$ cat config.mk
export PLATFORM = ihp-sg13g2
export DESIGN_NAME = passage_direction_detector
export DESIGN_NICKNAME = d
export VERILOG_FILES = /design/src/rtl/passage_direction_detector.sv
export SDC_FILE = /design/constraint.sdc
export NUM_CORES = 1
export LEC_CHECK = 0
export BUFFER_PORTS_ARGS = -buffer_cell sg13g2_buf_2
export CORE_MARGIN = 17
export CORE_UTILIZATION = 45
export DETAILED_ROUTE_END_ITERATION = 6
export PLACE_DENSITY_LB_ADDON = 0.15
export SLEW_MARGIN = 20
export SYNTH_ARGS = -nofsm -noshare
export SYNTH_HDL_FRONTEND = slang
export SYNTH_SLANG_ARGS = --single-unit
$ cat constraint.sdc
create_clock -name clk50 -period 1.16 [get_ports clk50]
set_clock_uncertainty 0.05 [all_clocks]
set_input_delay 0.348 -clock clk50 [delete_from_list [all_inputs] [get_ports clk50]]
set_output_delay 0.348 -clock clk50 [all_outputs]
set_load 0.05 [all_outputs]
$ cat src/rtl/passage_direction_detector.sv
// Passage direction detector: thresholds and debounces two ranging
// distances, then tracks A->B / B->A passages and pulses the result.
//
// Ports:
//   clk50        : 50 MHz system clock
//   rst_n        : asynchronous active-low reset
//   distance_a   : outside sensor distance, cm (33-bit unsigned)
//   distance_b   : inside sensor distance, cm (33-bit unsigned)
//   enter_pulse  : one-cycle pulse on a completed A-to-B passage
//   exit_pulse   : one-cycle pulse on a completed B-to-A passage
//   fault_pulse  : one-cycle pulse on a transit timeout
//   occ_a, occ_b : debounced occupancy flags
//   state        : current sequence state code
module passage_direction_detector #(
  parameter int unsigned SAMPLE_DIV      = 500000,
  parameter int unsigned NEAR_CM         = 80,
  parameter int unsigned FAR_CM          = 90,
  parameter int unsigned DEB_SAMPLES     = 3,
  parameter int unsigned TIMEOUT_SAMPLES = 300
) (
  input  logic        clk50,
  input  logic        rst_n,
  input  logic [32:0] distance_a,
  input  logic [32:0] distance_b,
  output logic        enter_pulse,
  output logic        exit_pulse,
  output logic        fault_pulse,
  output logic        occ_a,
  output logic        occ_b,
  output logic [2:0]  state
);

  localparam int unsigned TW =
    (SAMPLE_DIV > 1) ? $clog2(SAMPLE_DIV) : 1;
  localparam int unsigned DW = $clog2(DEB_SAMPLES + 1);
  localparam int unsigned OW = $clog2(TIMEOUT_SAMPLES + 1);

  localparam logic [TW-1:0] TICK_RLD = TW'(SAMPLE_DIV - 1);
  localparam logic [DW-1:0] DEB_MAX  = DW'(DEB_SAMPLES);
  localparam logic [OW-1:0] TO_LAST  = OW'(TIMEOUT_SAMPLES - 1);
  localparam logic [32:0]   NEAR     = 33'(NEAR_CM);
  localparam logic [32:0]   FAR      = 33'(FAR_CM);

  typedef enum logic [2:0] {
    S_IDLE     = 3'd0,
    S_A_ON     = 3'd1,
    S_B_ON     = 3'd2,
    S_CROSS_AB = 3'd3,
    S_CROSS_BA = 3'd4,
    S_WAIT_CLR = 3'd5
  } st_e;

  // ---------------------------------------------------------------
  // Sample tick
  // ---------------------------------------------------------------
  logic [TW-1:0] tick_q;
  logic [TW-1:0] tick_d;
  logic          tick;

  assign tick   = (tick_q == '0);
  assign tick_d = tick ? TICK_RLD : tick_q - TW'(1);

  always_ff @(posedge clk50 or negedge rst_n) begin
    if (!rst_n) begin
      tick_q <= TICK_RLD;
    end else begin
      tick_q <= tick_d;
    end
  end

  // ---------------------------------------------------------------
  // Hysteresis classification and debounce, index 0 = A, 1 = B
  // ---------------------------------------------------------------
  logic [1:0]         occ_q;
  logic [1:0]         occ_d;
  logic [1:0][DW-1:0] deb_q;
  logic [1:0][DW-1:0] deb_d;
  logic [1:0]         raw;

  // Inside the hysteresis band the sample echoes the current flag,
  // so it never pushes the debounce counter.
  function automatic logic raw_of(
    input logic [32:0] d,
    input logic        occ
  );
    logic r;
    if (d < NEAR) begin
      r = 1'b1;
    end else if (d >= FAR) begin
      r = 1'b0;
    end else begin
      r = occ;
    end
    return r;
  endfunction

  assign raw[0] = raw_of(distance_a, occ_q[0]);
  assign raw[1] = raw_of(distance_b, occ_q[1]);

  always_comb begin
    occ_d = occ_q;
    deb_d = deb_q;
    if (tick) begin
      for (int i = 0; i < 2; i++) begin
        if (raw[i] != occ_q[i]) begin
          if (deb_q[i] + DW'(1) == DEB_MAX) begin
            occ_d[i] = ~occ_q[i];
            deb_d[i] = '0;
          end else begin
            deb_d[i] = deb_q[i] + DW'(1);
          end
        end else begin
          deb_d[i] = '0;
        end
      end
    end
  end

  always_ff @(posedge clk50 or negedge rst_n) begin
    if (!rst_n) begin
      occ_q <= '0;
      deb_q <= '0;
    end else begin
      occ_q <= occ_d;
      deb_q <= deb_d;
    end
  end

  // ---------------------------------------------------------------
  // Sequence FSM (works on the flags as they were before this tick)
  // ---------------------------------------------------------------
  st_e           st_q;
  st_e           st_nrm;
  logic          enter_d;
  logic          exit_d;
  logic          enter_q;
  logic          exit_q;
  logic          fault_q;
  logic [OW-1:0] to_q;
  logic          a;
  logic          b;
  logic          transit;
  logic          timeout;

  assign a = occ_q[0];
  assign b = occ_q[1];

  always_comb begin
    st_nrm  = st_q;
    enter_d = 1'b0;
    exit_d  = 1'b0;
    case (st_q)
      S_IDLE: begin
        unique case (1'b1)
          (a && !b): st_nrm = S_A_ON;
          (!a && b): st_nrm = S_B_ON;
          (a && b):  st_nrm = S_WAIT_CLR;
          default:   st_nrm = S_IDLE;
        endcase
      end
      S_A_ON: begin
        if (b) begin
          st_nrm = S_CROSS_AB;
        end else if (!a) begin
          st_nrm = S_IDLE;
        end
      end
      S_CROSS_AB: begin
        if (!a && !b) begin
          st_nrm  = S_IDLE;
          enter_d = 1'b1;
        end else if (a && !b) begin
          st_nrm = S_A_ON;
        end
      end
      S_B_ON: begin
        if (a) begin
          st_nrm = S_CROSS_BA;
        end else if (!b) begin
          st_nrm = S_IDLE;
        end
      end
      S_CROSS_BA: begin
        if (!a && !b) begin
          st_nrm = S_IDLE;
          exit_d = 1'b1;
        end else if (!a && b) begin
          st_nrm = S_B_ON;
        end
      end
      S_WAIT_CLR: begin
        if (!a && !b) begin
          st_nrm = S_IDLE;
        end
      end
      default: st_nrm = S_IDLE;
    endcase
  end

  assign transit = (st_q == S_A_ON)     || (st_q == S_B_ON) ||
                   (st_q == S_CROSS_AB) || (st_q == S_CROSS_BA);

  // The tick that would make the idle count reach the limit fires
  // the fault instead of incrementing.
  assign timeout = transit && (st_nrm == st_q) && (to_q == TO_LAST);

  always_ff @(posedge clk50 or negedge rst_n) begin
    if (!rst_n) begin
      st_q    <= S_IDLE;
      to_q    <= '0;
      enter_q <= 1'b0;
      exit_q  <= 1'b0;
      fault_q <= 1'b0;
    end else begin
      enter_q <= 1'b0;
      exit_q  <= 1'b0;
      fault_q <= 1'b0;
      if (tick) begin
        if (timeout) begin
          st_q    <= S_WAIT_CLR;
          to_q    <= '0;
          fault_q <= 1'b1;
        end else begin
          st_q    <= st_nrm;
          enter_q <= enter_d;
          exit_q  <= exit_d;
          if (!transit || (st_nrm != st_q)) begin
            to_q <= '0;
          end else begin
            to_q <= to_q + OW'(1);
          end
        end
      end
    end
  end

  assign enter_pulse = enter_q;
  assign exit_pulse  = exit_q;
  assign fault_pulse = fault_q;
  assign occ_a       = occ_q[0];
  assign occ_b       = occ_q[1];
  assign state       = st_q;

endmodule

**After elaboration in Yosys (flattened, before gate mapping)**

Cells that the tools add are included.

- Register bits: 40
- Input port bits: 68
- Word-level logic and storage cells: 81

- $add $sub $neg: 4
- Order comparisons: 4
- Eq/ne operators: 12
- Mux-type cells: 32
- Bitwise gates (word level): 2
- Reductions and logical operators: 17

Operator list:

| kind | count |
|---|---|
| 33-bit by 7-bit >= comparator with 1-bit output (second input constant) | 2 |
| 33-bit by 7-bit less-than comparator with 1-bit output (second input constant) | 2 |
| 3-bit two-way mux | 10 |
| 19-bit zero test | 1 |
| 19-bit two-way mux | 1 |
| 19-bit by 1-bit subtractor with 19-bit output (second input constant) | 1 |
| 9-bit two-way mux | 2 |
| 3-bit one-hot mux with 6 select lines | 1 |
| 1-bit two-way mux | 13 |
| 9-bit by 1-bit adder with 9-bit output (second input constant) | 1 |
| 9-bit equality test (second input constant) | 1 |
| 3-bit one-hot mux with 3 select lines | 1 |
| 2-bit two-way mux | 4 |
| 3-bit by 2-bit equality test with 1-bit output (second input constant) | 2 |
| 3-bit equality test (second input constant) | 2 |
| 1-bit logical AND | 6 |
| 3-bit AND reduction | 2 |
| 2-bit by 1-bit adder with 2-bit output (second input constant) | 2 |
| 2-bit equality test (second input constant) | 2 |
| 1-bit logical OR | 4 |
| 3-bit by 1-bit equality test with 1-bit output (second input constant) | 1 |
| 3-bit equality test | 1 |
| 1-bit zero test | 3 |
| 3-bit zero test | 1 |
| 3 further kinds | 5 |

**Depth between registers and ports, before layout**

Gate-level depths: netlist of the first run.

- Depth after elaboration: 10
- Gate-level depth with buffers: 7
- Mapped depth without buffers: 5

**Least setup slack after synthesis of the first run**

Ideal clock, no wire load.

- Path kind: register to register
- From: register st_q[0], in the netlist state[0]
- To: register st_q[1], in the netlist state[1]
- Library setup time: 124 ps
- Arrival: 1,163 ps
- Data required time: 986 ps
- Setup slack: -177 ps
- Stages on the path, launching flop included: 8
- Buffers on the path: 2
- Clock period less this slack: 1,337 ps
- Cell sequence: dfrbpq_1 buf_1 nand2b_1 mux2_1 o21ai_1 buf_1 a221oi_1 mux2_1

- Cells in the longest elaborated chain, start to end: 7

Ends and longest elaborated chain:

| item | RTL line | RTL |
|---|---|---|
| from (decl) | 132 | `st_e st_q;` |
| from (signal assigned) | 224 | `st_q <= st_nrm;` |
| 3-bit two-way mux, or another cell as far along | 187 | `end else if (!a && b) begin` |
| 3-bit two-way mux, or another cell as far along | 184 | `if (!a && !b) begin` |
| 3-bit one-hot mux with 6 select lines or 1-bit logical OR (tied branches) | 152, 200 |  |
| 3-bit equality test or 1-bit logical OR (tied branches) | 205, 201 |  |
| 1-bit logical AND (2 in series) | 205 | `assign timeout = transit && (st_nrm == st_q) && (to_q == TO_LAST);` |
| 3-bit two-way mux * | 219 | `if (timeout) begin` |

Every way passes the cells marked *; elsewhere a longest branch is shown, timed or not.
A chain may end at the register's enable or synchronous reset.

**Final worst setup path of the first run**

- From: register tick_q[16]
- To: register to_q[2]

- Cells in the longest elaborated chain, start to end: 1

Ends and longest elaborated chain:

| item | RTL line | RTL |
|---|---|---|
| from (decl) | 56 | `logic [TW-1:0] tick_q;` |
| from (signal assigned) | 67 | `tick_q <= tick_d;` |
| 19-bit zero test | 60 | `assign tick = (tick_q == '0);` |
| to (signal assigned) | 230 | `to_q <= to_q + OW'(1);` |
| to (decl) | 139 | `logic [OW-1:0] to_q;` |

Every way passes these cells.

==> impl_metrics.env, run 1 <==
export IMPL_pre_cts_ws_ns=-0.2209
export IMPL_synthTopCellsByArea="dfrbpq_1 46%, nor4_1 5.9%, nand4_1 5.1%"
export IMPL_avgSynthCellArea_um2=15.79
export IMPL_grt_pass1_vias=2483
export IMPL_setup_viol=31
export IMPL_cts_root_buf="buf_4"
export IMPL_first_pass_iters=6
export IMPL_critPathMaxStageDelay_ns=0.19
export IMPL_p_leak_uw=0.2320
export IMPL_io_pins=76
export IMPL_crit_type="reg2reg"
export IMPL_syn_area_um2=4264
export IMPL_cts_sinks=40
export IMPL_synth_common_cells="40 x dfrbpq_1, 24 x nand2_1, 23 x nor4_1"
export IMPL_hold_path_class="reg2reg"
export IMPL_setup_ws_ns=-0.1624
export IMPL_rows=25
export IMPL_die_w_um=131.3
export IMPL_grt_start_max_net_pins=9
export IMPL_synth_ff_type="dfrbpq_1"
export IMPL_wirelength_mm=9.199
export IMPL_synth_distinct_cells=31
export IMPL_taps=0
export IMPL_clkLatencyLatePin_ns=0.23
export IMPL_place_inst=395
export IMPL_start_util=0.4653
export IMPL_detail_route_iter0_violations=192
export IMPL_clkTransAtPathRegs_ns=0.04
export IMPL_violations="negative setup slack"
export IMPL_crit_chain="and4_1 > nand4_1 > buf_2 > or3_1 > buf_8 > buf_8 > a21oi_2 > o21ai_1"
export IMPL_final_cells=425
export IMPL_nets=489
export IMPL_cts_tree="built"
export IMPL_hold_viol=0
export IMPL_yosysSeqAreaShare=0.4596
export IMPL_drive_gt1_frac=0.3765
export IMPL_worst_pin_slew_ns=0.2129
export IMPL_crit_path_top_delay_cell="or3_1"
export IMPL_ant_nets=0
export IMPL_syn_inst=270
export IMPL_crit_top_cell="buf_8"
export IMPL_cts_buffer_depth=2
export IMPL_maxCapViolations=0
export IMPL_cpLargestDelayFamily="simple AND/OR/NAND/NOR gates"
export IMPL_grt_usage=0.07453
export IMPL_die_y_um=131.3
export IMPL_syn_to_final_growth_pct=45.40
export IMPL_postCtsHoldBufs=0
export IMPL_period_needed_ns=1.322
export IMPL_rsz0062_at_grt="true"
export IMPL_synth_top_area_frac=0.4596
export IMPL_numPortBuffers=73
export IMPL_required_ns=1.22
export IMPL_status="finished, violations left"
export IMPL_grt_pass1_wl_mm=14.70
export IMPL_min_period_over_period=1.140
export IMPL_core_area_um2=9163
export IMPL_drc=0
export IMPL_numCtsBuffers=9
export IMPL_syn_nets=338
export IMPL_worstSetupEndpointType="flop"
export IMPL_slew_violations=0
export IMPL_slew_headroom=0.9151
export IMPL_wl_per_cell_um=21.64
export IMPL_viasPerCell=5.696
export IMPL_fin_util=0.6766
export IMPL_power_density_nw_per_um2=420.5
export IMPL_crit_arrival_ns=1.38
export IMPL_fmax_mhz=756.2
export IMPL_vias=2421
export IMPL_crit_buf_inv=3
export IMPL_synth_most_common_cell="dfrbpq_1"
export IMPL_antenna_found_initial=0
export IMPL_peakVddDrop_uv=5561
export IMPL_p_total_uw=2607
export IMPL_crit_path_start_kind="flop"
export IMPL_ys_ff_latch=40
export IMPL_yosysWarnings=1
export IMPL_grt_ovfl_total=0
export IMPL_path_max_fanout=4
export IMPL_dp_hpwl_mm=7.118
export IMPL_fp_dieArea_um2=17250
export IMPL_htree_num_levels=3
export IMPL_drv_fanout=0
export IMPL_gp_congestion=0.5798
export IMPL_r2r_slack_ns=-0.16
export IMPL_diodes=0
export IMPL_synth_area_leader_cell="dfrbpq_1"
registers in the layout, indices dropped and copies added, names as in the netlist:
signal	flops
enter_pulse	1
to_q	9
state	3
occ_q	2
deb_q	4
fault_pulse	1
tick_q	19
exit_pulse	1
power breakdown:
part | switching (uW) | total [uW] | internal [uW]
Clock | 326 | 669 | 342
Combinational | 47.5 | 124 | 76.6
Sequential | 0.000000570 | 1810 | 1810
cells by family after synthesis:
kind of cell	after synthesis	synth area share
AO/OA/AOI/OAI	34	0.07615
flip-flops	40	0.4596
XOR/XNOR	13	0.04426
buffers and inverters	29	0.06000
multiplexers	3	0.01277
AND/OR/NAND/NOR	151	0.3472
cells in the final DEF (no fill, tap or decap), types with 6 or more instances in the layout:
master,Yosys,routed
nand3_1,19,19
nor4_2,3,11
buf_8,2,13
buf_2,1,86
o21ai_1,18,18
nor2b_1,9,9
nor2_2,0,6
a21oi_2,0,9
nor2_1,20,14
xnor2_1,7,7
dfrbpq_2,0,8
dfrbpq_1,40,32
buf_1,5,46
nand2_1,24,21
buf_16,1,6
buf_4,1,14
inv_1,19,19
nand4_1,20,20
xor2_1,6,6
nand2b_1,7,7
nor4_1,23,15
per-layer routing:
metal   up-vias  wire (um)  GRT usage
Metal5        -          7          0
Metal4        2        157          0
Metal3       35       3585     0.1061
Metal2     1061       5448     0.2048
Metal1     1323          -          -
worst paths after layout:
kind / end / depth (start not counted) / start
max: to_q[2] / 8 / tick_q[16]
min: deb_q[1] / 2 / deb_q[1]
max reg2reg: to_q[2] / 8 / tick_q[16]
min reg2reg: deb_q[1] / 2 / deb_q[1]
max in group asynchronous: tick_q[16] / 3 / rst_n
min in group asynchronous: to_q[3] / 1 / rst_n
timing repair:
item	4_1_cts	5_1_grt
endpoints found under the setup margin	34	38
setup buffers	5	10
gates resized for setup	18	51
pin swaps	17	21
worst min-delay path, cell delays in order (launching register included):
cell,delay (ns)
dfrbpq_1,0.19
nand2_1,0.04
o21ai_1,0.04
cell type report:
| cell class | count | area, um^2 |
|---|---|---|
| inverter | 19 | 103.4 |
| fill | 455 | 2963 |
| multi-input combinational | 201 | 2226 |
| sequential | 40 | 1974 |
| timing repair buffer | 150 | 1722 |
| clock buffer | 15 | 174.2 |
metrics by stage:
step                hold slack [ns]  area, um^2  TNS [ns]
floorplan                    0.1944        4336   -0.3524
global placement             0.2365        5383    -2.898
detailed placement           0.2462        5383    -3.199
CTS                          0.2585        5697    -3.368
global route                 0.2933        6200    -5.646
finish                       0.2656        6200    -3.145
(Power assumes the default switching activity.)
==> run 2, diff against run 1 <==
REMOVE_ABC_BUFFERS = 1   (was default)
==> run 2 against run 1 <==
The run still ends with negative setup slack unresolved. Wire length decreased by 2.6%. Die area is the same. Total power shrank 3.6%. Final area is 4.0% lower. Utilization fell by 2.7 points. Global-route usage decreased by 0.23 points.
==> impl_metrics.env, run 2 (synthesis results as in run 1) <==
export IMPL_taps=0
export IMPL_diodes=0
export IMPL_grt_usage=0.07218
export IMPL_setup_viol=23
export IMPL_drv_fanout=0
export IMPL_slew_violations=0
export IMPL_power_net_switching_uw=343.1
export IMPL_violations="negative setup slack"
export IMPL_vias=2329
export IMPL_fp_dieArea_um2=17250
export IMPL_core_area_um2=9163
export IMPL_drive_gt1_frac=0.3247
export IMPL_power_density_nw_per_um2=422.0
export IMPL_crit_arrival_ns=1.32
export IMPL_grt_start_max_net_pins=9
export IMPL_io_pins=76
export IMPL_status="finished, violations left"
export IMPL_hold_viol=0
export IMPL_detail_route_iter0_violations=161
export IMPL_antenna_found_initial=0
export IMPL_rows=25
export IMPL_worstSetupEndpointType="flop"
export IMPL_hold_ws_ns=0.2540
export IMPL_regToRegStartpoint="tick_q[5]"
export IMPL_htree_num_levels=3
export IMPL_dp_hpwl_mm=7.203
export IMPL_wl_per_cell_um=21.08
export IMPL_cts_sinks=40
export IMPL_numPortBuffers=73
export IMPL_p_int_uw=2169
export IMPL_clkTransAtPathRegs_ns=0.04
export IMPL_setup_ws_ns=-0.1013
export IMPL_worstSetupStartpoint="tick_q[5]"
export IMPL_sw_frac_of_total=0.1366
export IMPL_gp_congestion=0.4956
export IMPL_final_common_cell="buf_2"
export IMPL_final_cells=425
export IMPL_top_regs="tick_q (19), to_q (9), deb_q (4)"
export IMPL_maxCapViolations=0
export IMPL_hold_path_class="reg2reg"
export IMPL_place_inst=407
export IMPL_clockPowerShare=0.232
export IMPL_grt_ovfl_total=0
export IMPL_start_util=0.4653
export IMPL_combPwrFrac=0.046
export IMPL_nets=495
export IMPL_power_frac_seq=0.722
export IMPL_peakVddDrop_uv=4410
export IMPL_cts_tree="built"
export IMPL_first_pass_iters=4
export IMPL_final_cell_mix="85 x buf_2, 51 x buf_1, 38 x dfrbpq_1"
export IMPL_cts_buffer_depth=2
export IMPL_multiInputGateArea_um2=2154
export IMPL_syn_to_final_growth_pct=39.62
export IMPL_cts_root_buf="buf_4"
export IMPL_worst_pin_slew_ns=0.2457
export IMPL_place_area_um2=5394
export IMPL_fmax_mhz=792.8
export IMPL_slew_headroom=0.9020
export IMPL_path_max_fanout=7
export IMPL_period_needed_ns=1.261
export IMPL_seq_area_um2=1963
export IMPL_grt_pass1_vias=2390
export IMPL_crit_path_start_kind="flop"
export IMPL_viasPerCell=5.480
export IMPL_wirelength_mm=8.961
export IMPL_hold_path_startpoint="deb_q[1]"
export IMPL_fin_area_um2=5953
export IMPL_required_ns=1.22
export IMPL_regMostFlops="tick_q"
export IMPL_grt_pass1_wl_mm=14.25
export IMPL_crit_type="reg2reg"
export IMPL_fillCellCount=458
export IMPL_die_y_um=131.3
export IMPL_rsz0062_at_grt="true"
export IMPL_p_leak_uw=0.2428
export IMPL_ant_nets=0
export IMPL_min_period_over_period=1.087
export IMPL_drc=0
export IMPL_numCtsBuffers=9
export IMPL_die_w_um=131.3
export IMPL_largest_register_ffs=19
export IMPL_postCtsHoldBufs=0
export IMPL_clkLatencyLatePin_ns=0.22
## run 2: cell types whose count changed in the layout (fill, tap and decap cells not counted), moves of 4 or more
cell | previous run | this run
nor4_2 | 11 | 7
a21oi_2 | 9 | 4
nor2_2 | 6 | 2
nor4_1 | 15 | 19
buf_16 | 6 | 2
a21oi_1 | 2 | 7
buf_1 | 46 | 51
dfrbpq_2 | 8 | 2
dfrbpq_1 | 32 | 38
nor2_1 | 14 | 18
## run 2: critical path, stage by stage (launching register included)
cell	delay, ns
dfrbpq_1	0.18
nand2b_2	0.11
or4_2	0.29
or3_1	0.17
buf_2	0.11
buf_8	0.09
a21oi_1	0.07
o21ai_1	0.08
## run 2: what timing repair did
action | in CTS | in global routing
endpoints found under the setup margin | 31 | 37
resized for setup | 29 | 27
pin swaps | 23 | 14
setup buffers | 6 | 5
## run 2: final cells by class
| cell class | count | share of cell area |
|---|---|---|
| flip-flops and latches | 40 | 0.3298 |
| inverters | 19 | 0.01737 |
| repair buffers | 156 | 0.2691 |
| clock buffers | 9 | 0.02194 |
| multi-input cells | 201 | 0.3618 |
## run 2: worst paths after layout
kind,end,slack (ns),depth (start not counted)
setup reg to reg,to_q[4],-0.10,7
hold / removal,deb_q[1],0.25,2
hold reg to reg,deb_q[1],0.25,2
min in group asynchronous,to_q[3],0.34,1
max in group asynchronous,tick_q[8],0.41,2
setup / recovery,to_q[4],-0.10,7
## run 2: routing by layer
metal	GRT usage	wire length [um]
Metal2	0.2021	5688
Metal3	0.09994	3191
Metal4	0	81
Metal5	0	0
## run 2: per-stage QoR
stage,setup WS (ns),util,total power (uW),setup TNS (ns)
2_1_floorplan,-0.4613,-,1847,-6.941
3_3_place_gp,-0.2167,0.5887,1947,-2.604
3_5_place_dp,-0.2736,0.5887,1951,-3.233
4_1_cts,-0.09908,0.6311,2525,-1.378
5_1_grt,-0.1695,0.6497,2597,-3.038
6_report,-0.1013,0.6497,2512,-1.245
## run 2: power groups by stage
stage	Clock [uW]	Sequential [uW]	Combinational, uW
finish	583	1810	117
global route	660	1810	127
CTS	596	1810	117
detailed placement	0	1830	117
global placement	0	1830	114
floorplan	0	1830	12.9
==> run 3, diff against run 2 <==
ABC_CLOCK_PERIOD_IN_PS = 1500   (was default)
clock period = 1.5 ns   (was 1.16 ns; I/O delays follow)
==> run 3 against run 2 <==
The flow now finishes without violations. Register-to-register slack gained 0.22 ns. Worst setup slack better by 0.22 ns. Global-route usage decreased by 0.45 points. Clock-buffer cell count stayed put. Worst hold slack got worse by 0.022 ns. Total power down 23%. Clock power is 24% lower. Critical endpoint is now state[0]. Largest power group unchanged.
==> impl_metrics.env, run 3 (synthesis results as in run 1) <==
export IMPL_power_density_nw_per_um2=375.4
export IMPL_crit_path_top_delay_cell="or4_2"
export IMPL_fin_area_um2=5142
export IMPL_htree_num_levels=3
export IMPL_die_w_um=131.3
export IMPL_io_pins=76
export IMPL_numPortBuffers=73
export IMPL_slew_headroom=0.8864
export IMPL_grt_pass1_wl_mm=13.29
export IMPL_worstSetupEndpointType="flop"
export IMPL_ant_nets=0
export IMPL_antenna_found_initial=0
export IMPL_required_ns=1.55
export IMPL_reg2reg_to="state[0]"
export IMPL_vias=2199
export IMPL_crit_path_start_kind="flop"
export IMPL_die_y_um=131.3
export IMPL_dp_hpwl_mm=6.812
export IMPL_cts_buffer_depth=2
export IMPL_cts_root_buf="buf_4"
export IMPL_place_inst=359
export IMPL_period_needed_ns=1.381
export IMPL_rows=25
export IMPL_crit_type="reg2reg"
export IMPL_peakVddDrop_uv=2998
export IMPL_start_util=0.4653
export IMPL_first_pass_iters=4
export IMPL_gp_congestion=0.4970
export IMPL_cpLargestDelayFamily="simple AND/OR/NAND/NOR gates"
export IMPL_drv_fanout=0
export IMPL_maxCapViolations=0
export IMPL_detail_route_iter0_violations=160
export IMPL_taps=0
export IMPL_clkLatencyLatePin_ns=0.22
export IMPL_drive_gt1_frac=0.2602
export IMPL_largest_register_ffs=19
export IMPL_crit_arrival_ns=1.43
export IMPL_drc=0
export IMPL_hold_depth=1
export IMPL_clockPowerShare=0.230
export IMPL_grt_start_max_net_pins=9
export IMPL_r2r_slack_ns=0.12
export IMPL_syn_to_final_growth_pct=20.60
export IMPL_rsz0062_at_grt="false"
export IMPL_place_area_um2=5002
export IMPL_grt_pass1_vias=2194
export IMPL_critPathMaxStageDelay_ns=0.29
export IMPL_fmax_mhz=724.2
export IMPL_regMostFlops="tick_q"
export IMPL_regToRegStartpoint="tick_q[0]"
export IMPL_core_area_um2=9163
export IMPL_p_leak_uw=0.2711
export IMPL_wl_per_cell_um=22.38
export IMPL_p_int_uw=1673
export IMPL_final_common_cell="buf_2"
export IMPL_sw_frac_of_total=0.1333
export IMPL_fp_dieArea_um2=17250
export IMPL_min_to="tick_q[1]"
export IMPL_cts_tree="built"
export IMPL_power_net_switching_uw=257.4
export IMPL_numCtsBuffers=9
export IMPL_viasPerCell=5.959
export IMPL_combPwrFrac=0.044
export IMPL_hold_path_startpoint="tick_q[1]"
export IMPL_slew_violations=0
export IMPL_setup_viol=0
export IMPL_wirelength_mm=8.259
export IMPL_final_cells=369
export IMPL_clkTransAtPathRegs_ns=0.04
export IMPL_power_frac_seq=0.726
export IMPL_worst_pin_slew_ns=0.2848
export IMPL_hold_path_class="reg2reg"
export IMPL_nets=439
export IMPL_hold_viol=0
export IMPL_cts_sinks=40
export IMPL_grt_usage=0.06773
export IMPL_crit_chain="nand3_1 > or4_2 > or3_1 > buf_4 > buf_1 > a21oi_1 > a22oi_1"
export IMPL_crit_buf_inv=2
export IMPL_grt_ovfl_total=0
export IMPL_worstRegToRegCells=7
export IMPL_postCtsHoldBufs=0
export IMPL_min_period_over_period=0.9206
export IMPL_top_regs="tick_q (19), to_q (9), deb_q (4)"
export IMPL_diodes=0
export IMPL_path_max_fanout=7
export IMPL_final_cell_mix="79 x buf_2, 40 x dfrbpq_1, 24 x nand2_1"
export IMPL_status="finished, final reports clean"
-- run 3: cell types whose count changed in the layout (fill, tap and decap cells not counted), moves of 4 or more --
cell     before  now
nor4_2        7    3
a21oi_1       7   11
buf_4        15   11
buf_1        51   18
buf_8        12    1
a21oi_2       4    0
buf_2        85   79
nor4_1       19   23
-- run 3: what timing repair did --
action                                  in CTS  in global routing
resized for setup                            0                  1
endpoints found under the setup margin       0                  4
endpoints found under the hold margin        0                  0
setup buffers                                0                  1
-- run 3: stage by stage --
step / worst slack (ns) / setup TNS, ns / total power, uW / util / hold slack (ns)
floorplan: -0.1213 / -0.4371 / 1429 / - / 0.2075
global placement: -0.006064 / -0.008011 / 1500 / 0.5459 / 0.2187
detailed placement: -0.01590 / -0.04492 / 1503 / 0.5459 / 0.2240
CTS: 0.08426 / 0 / 1946 / 0.5602 / 0.2349
global route: 0.01410 / 0 / 2003 / 0.5612 / 0.2554
finish: 0.1191 / 0 / 1930 / 0.5612 / 0.2323
-- run 3: worst max path at each step --
stage	depth (start not counted)	slack, ns	from	endpoint
2_1_floorplan	4	-0.12	state[2]	state[1]
3_3_place_gp	6	-0.006	distance_b[23]	occ_q[1]
3_5_place_dp	6	-0.02	distance_b[9]	occ_q[1]
4_1_cts	7	0.08	tick_q[0]	state[0]
5_1_grt	8	0.01	tick_q[16]	deb_q[2]
6_report	7	0.12	tick_q[0]	state[0]
-- run 3: routing by layer --
metal,share of wire,up-vias,track usage,wire [um]
Metal1,-,1209,-,-
Metal2,0.59,965,0.1846,4899
Metal3,0.39,25,0.09729,3225
Metal4,0.016,0,0.0002723,134
Metal5,0,-,0,0
-- run 3: worst register-to-register path: cells and delay by family, from the launching register on --
| kind | cells | stage delay [ns] |
|---|---|---|
| flops | 1 | 0.21 |
| simple gates | 3 | 0.61 |
| buf+inv | 2 | 0.23 |
| compound gates | 2 | 0.16 |
-- run 3: final cells by class --
class | count | area, um^2
Fill cell | 535 | 4021
Sequential cell | 40 | 1960
Multi-Input combinational cell | 201 | 2048
Inverter | 19 | 103.4
Timing Repair Buffer | 100 | 899.9
Clock buffer | 9 | 130.6
-- run 3: power by group through the flow --
stage / combinational, uW / clock (uW) / sequential (uW)
6_report: 84.8 / 444 / 1400
5_1_grt: 92.8 / 511 / 1400
4_1_cts: 85.2 / 459 / 1400
3_5_place_dp: 85.3 / 0 / 1420
3_3_place_gp: 82.1 / 0 / 1420
2_1_floorplan: 9.96 / 0 / 1420
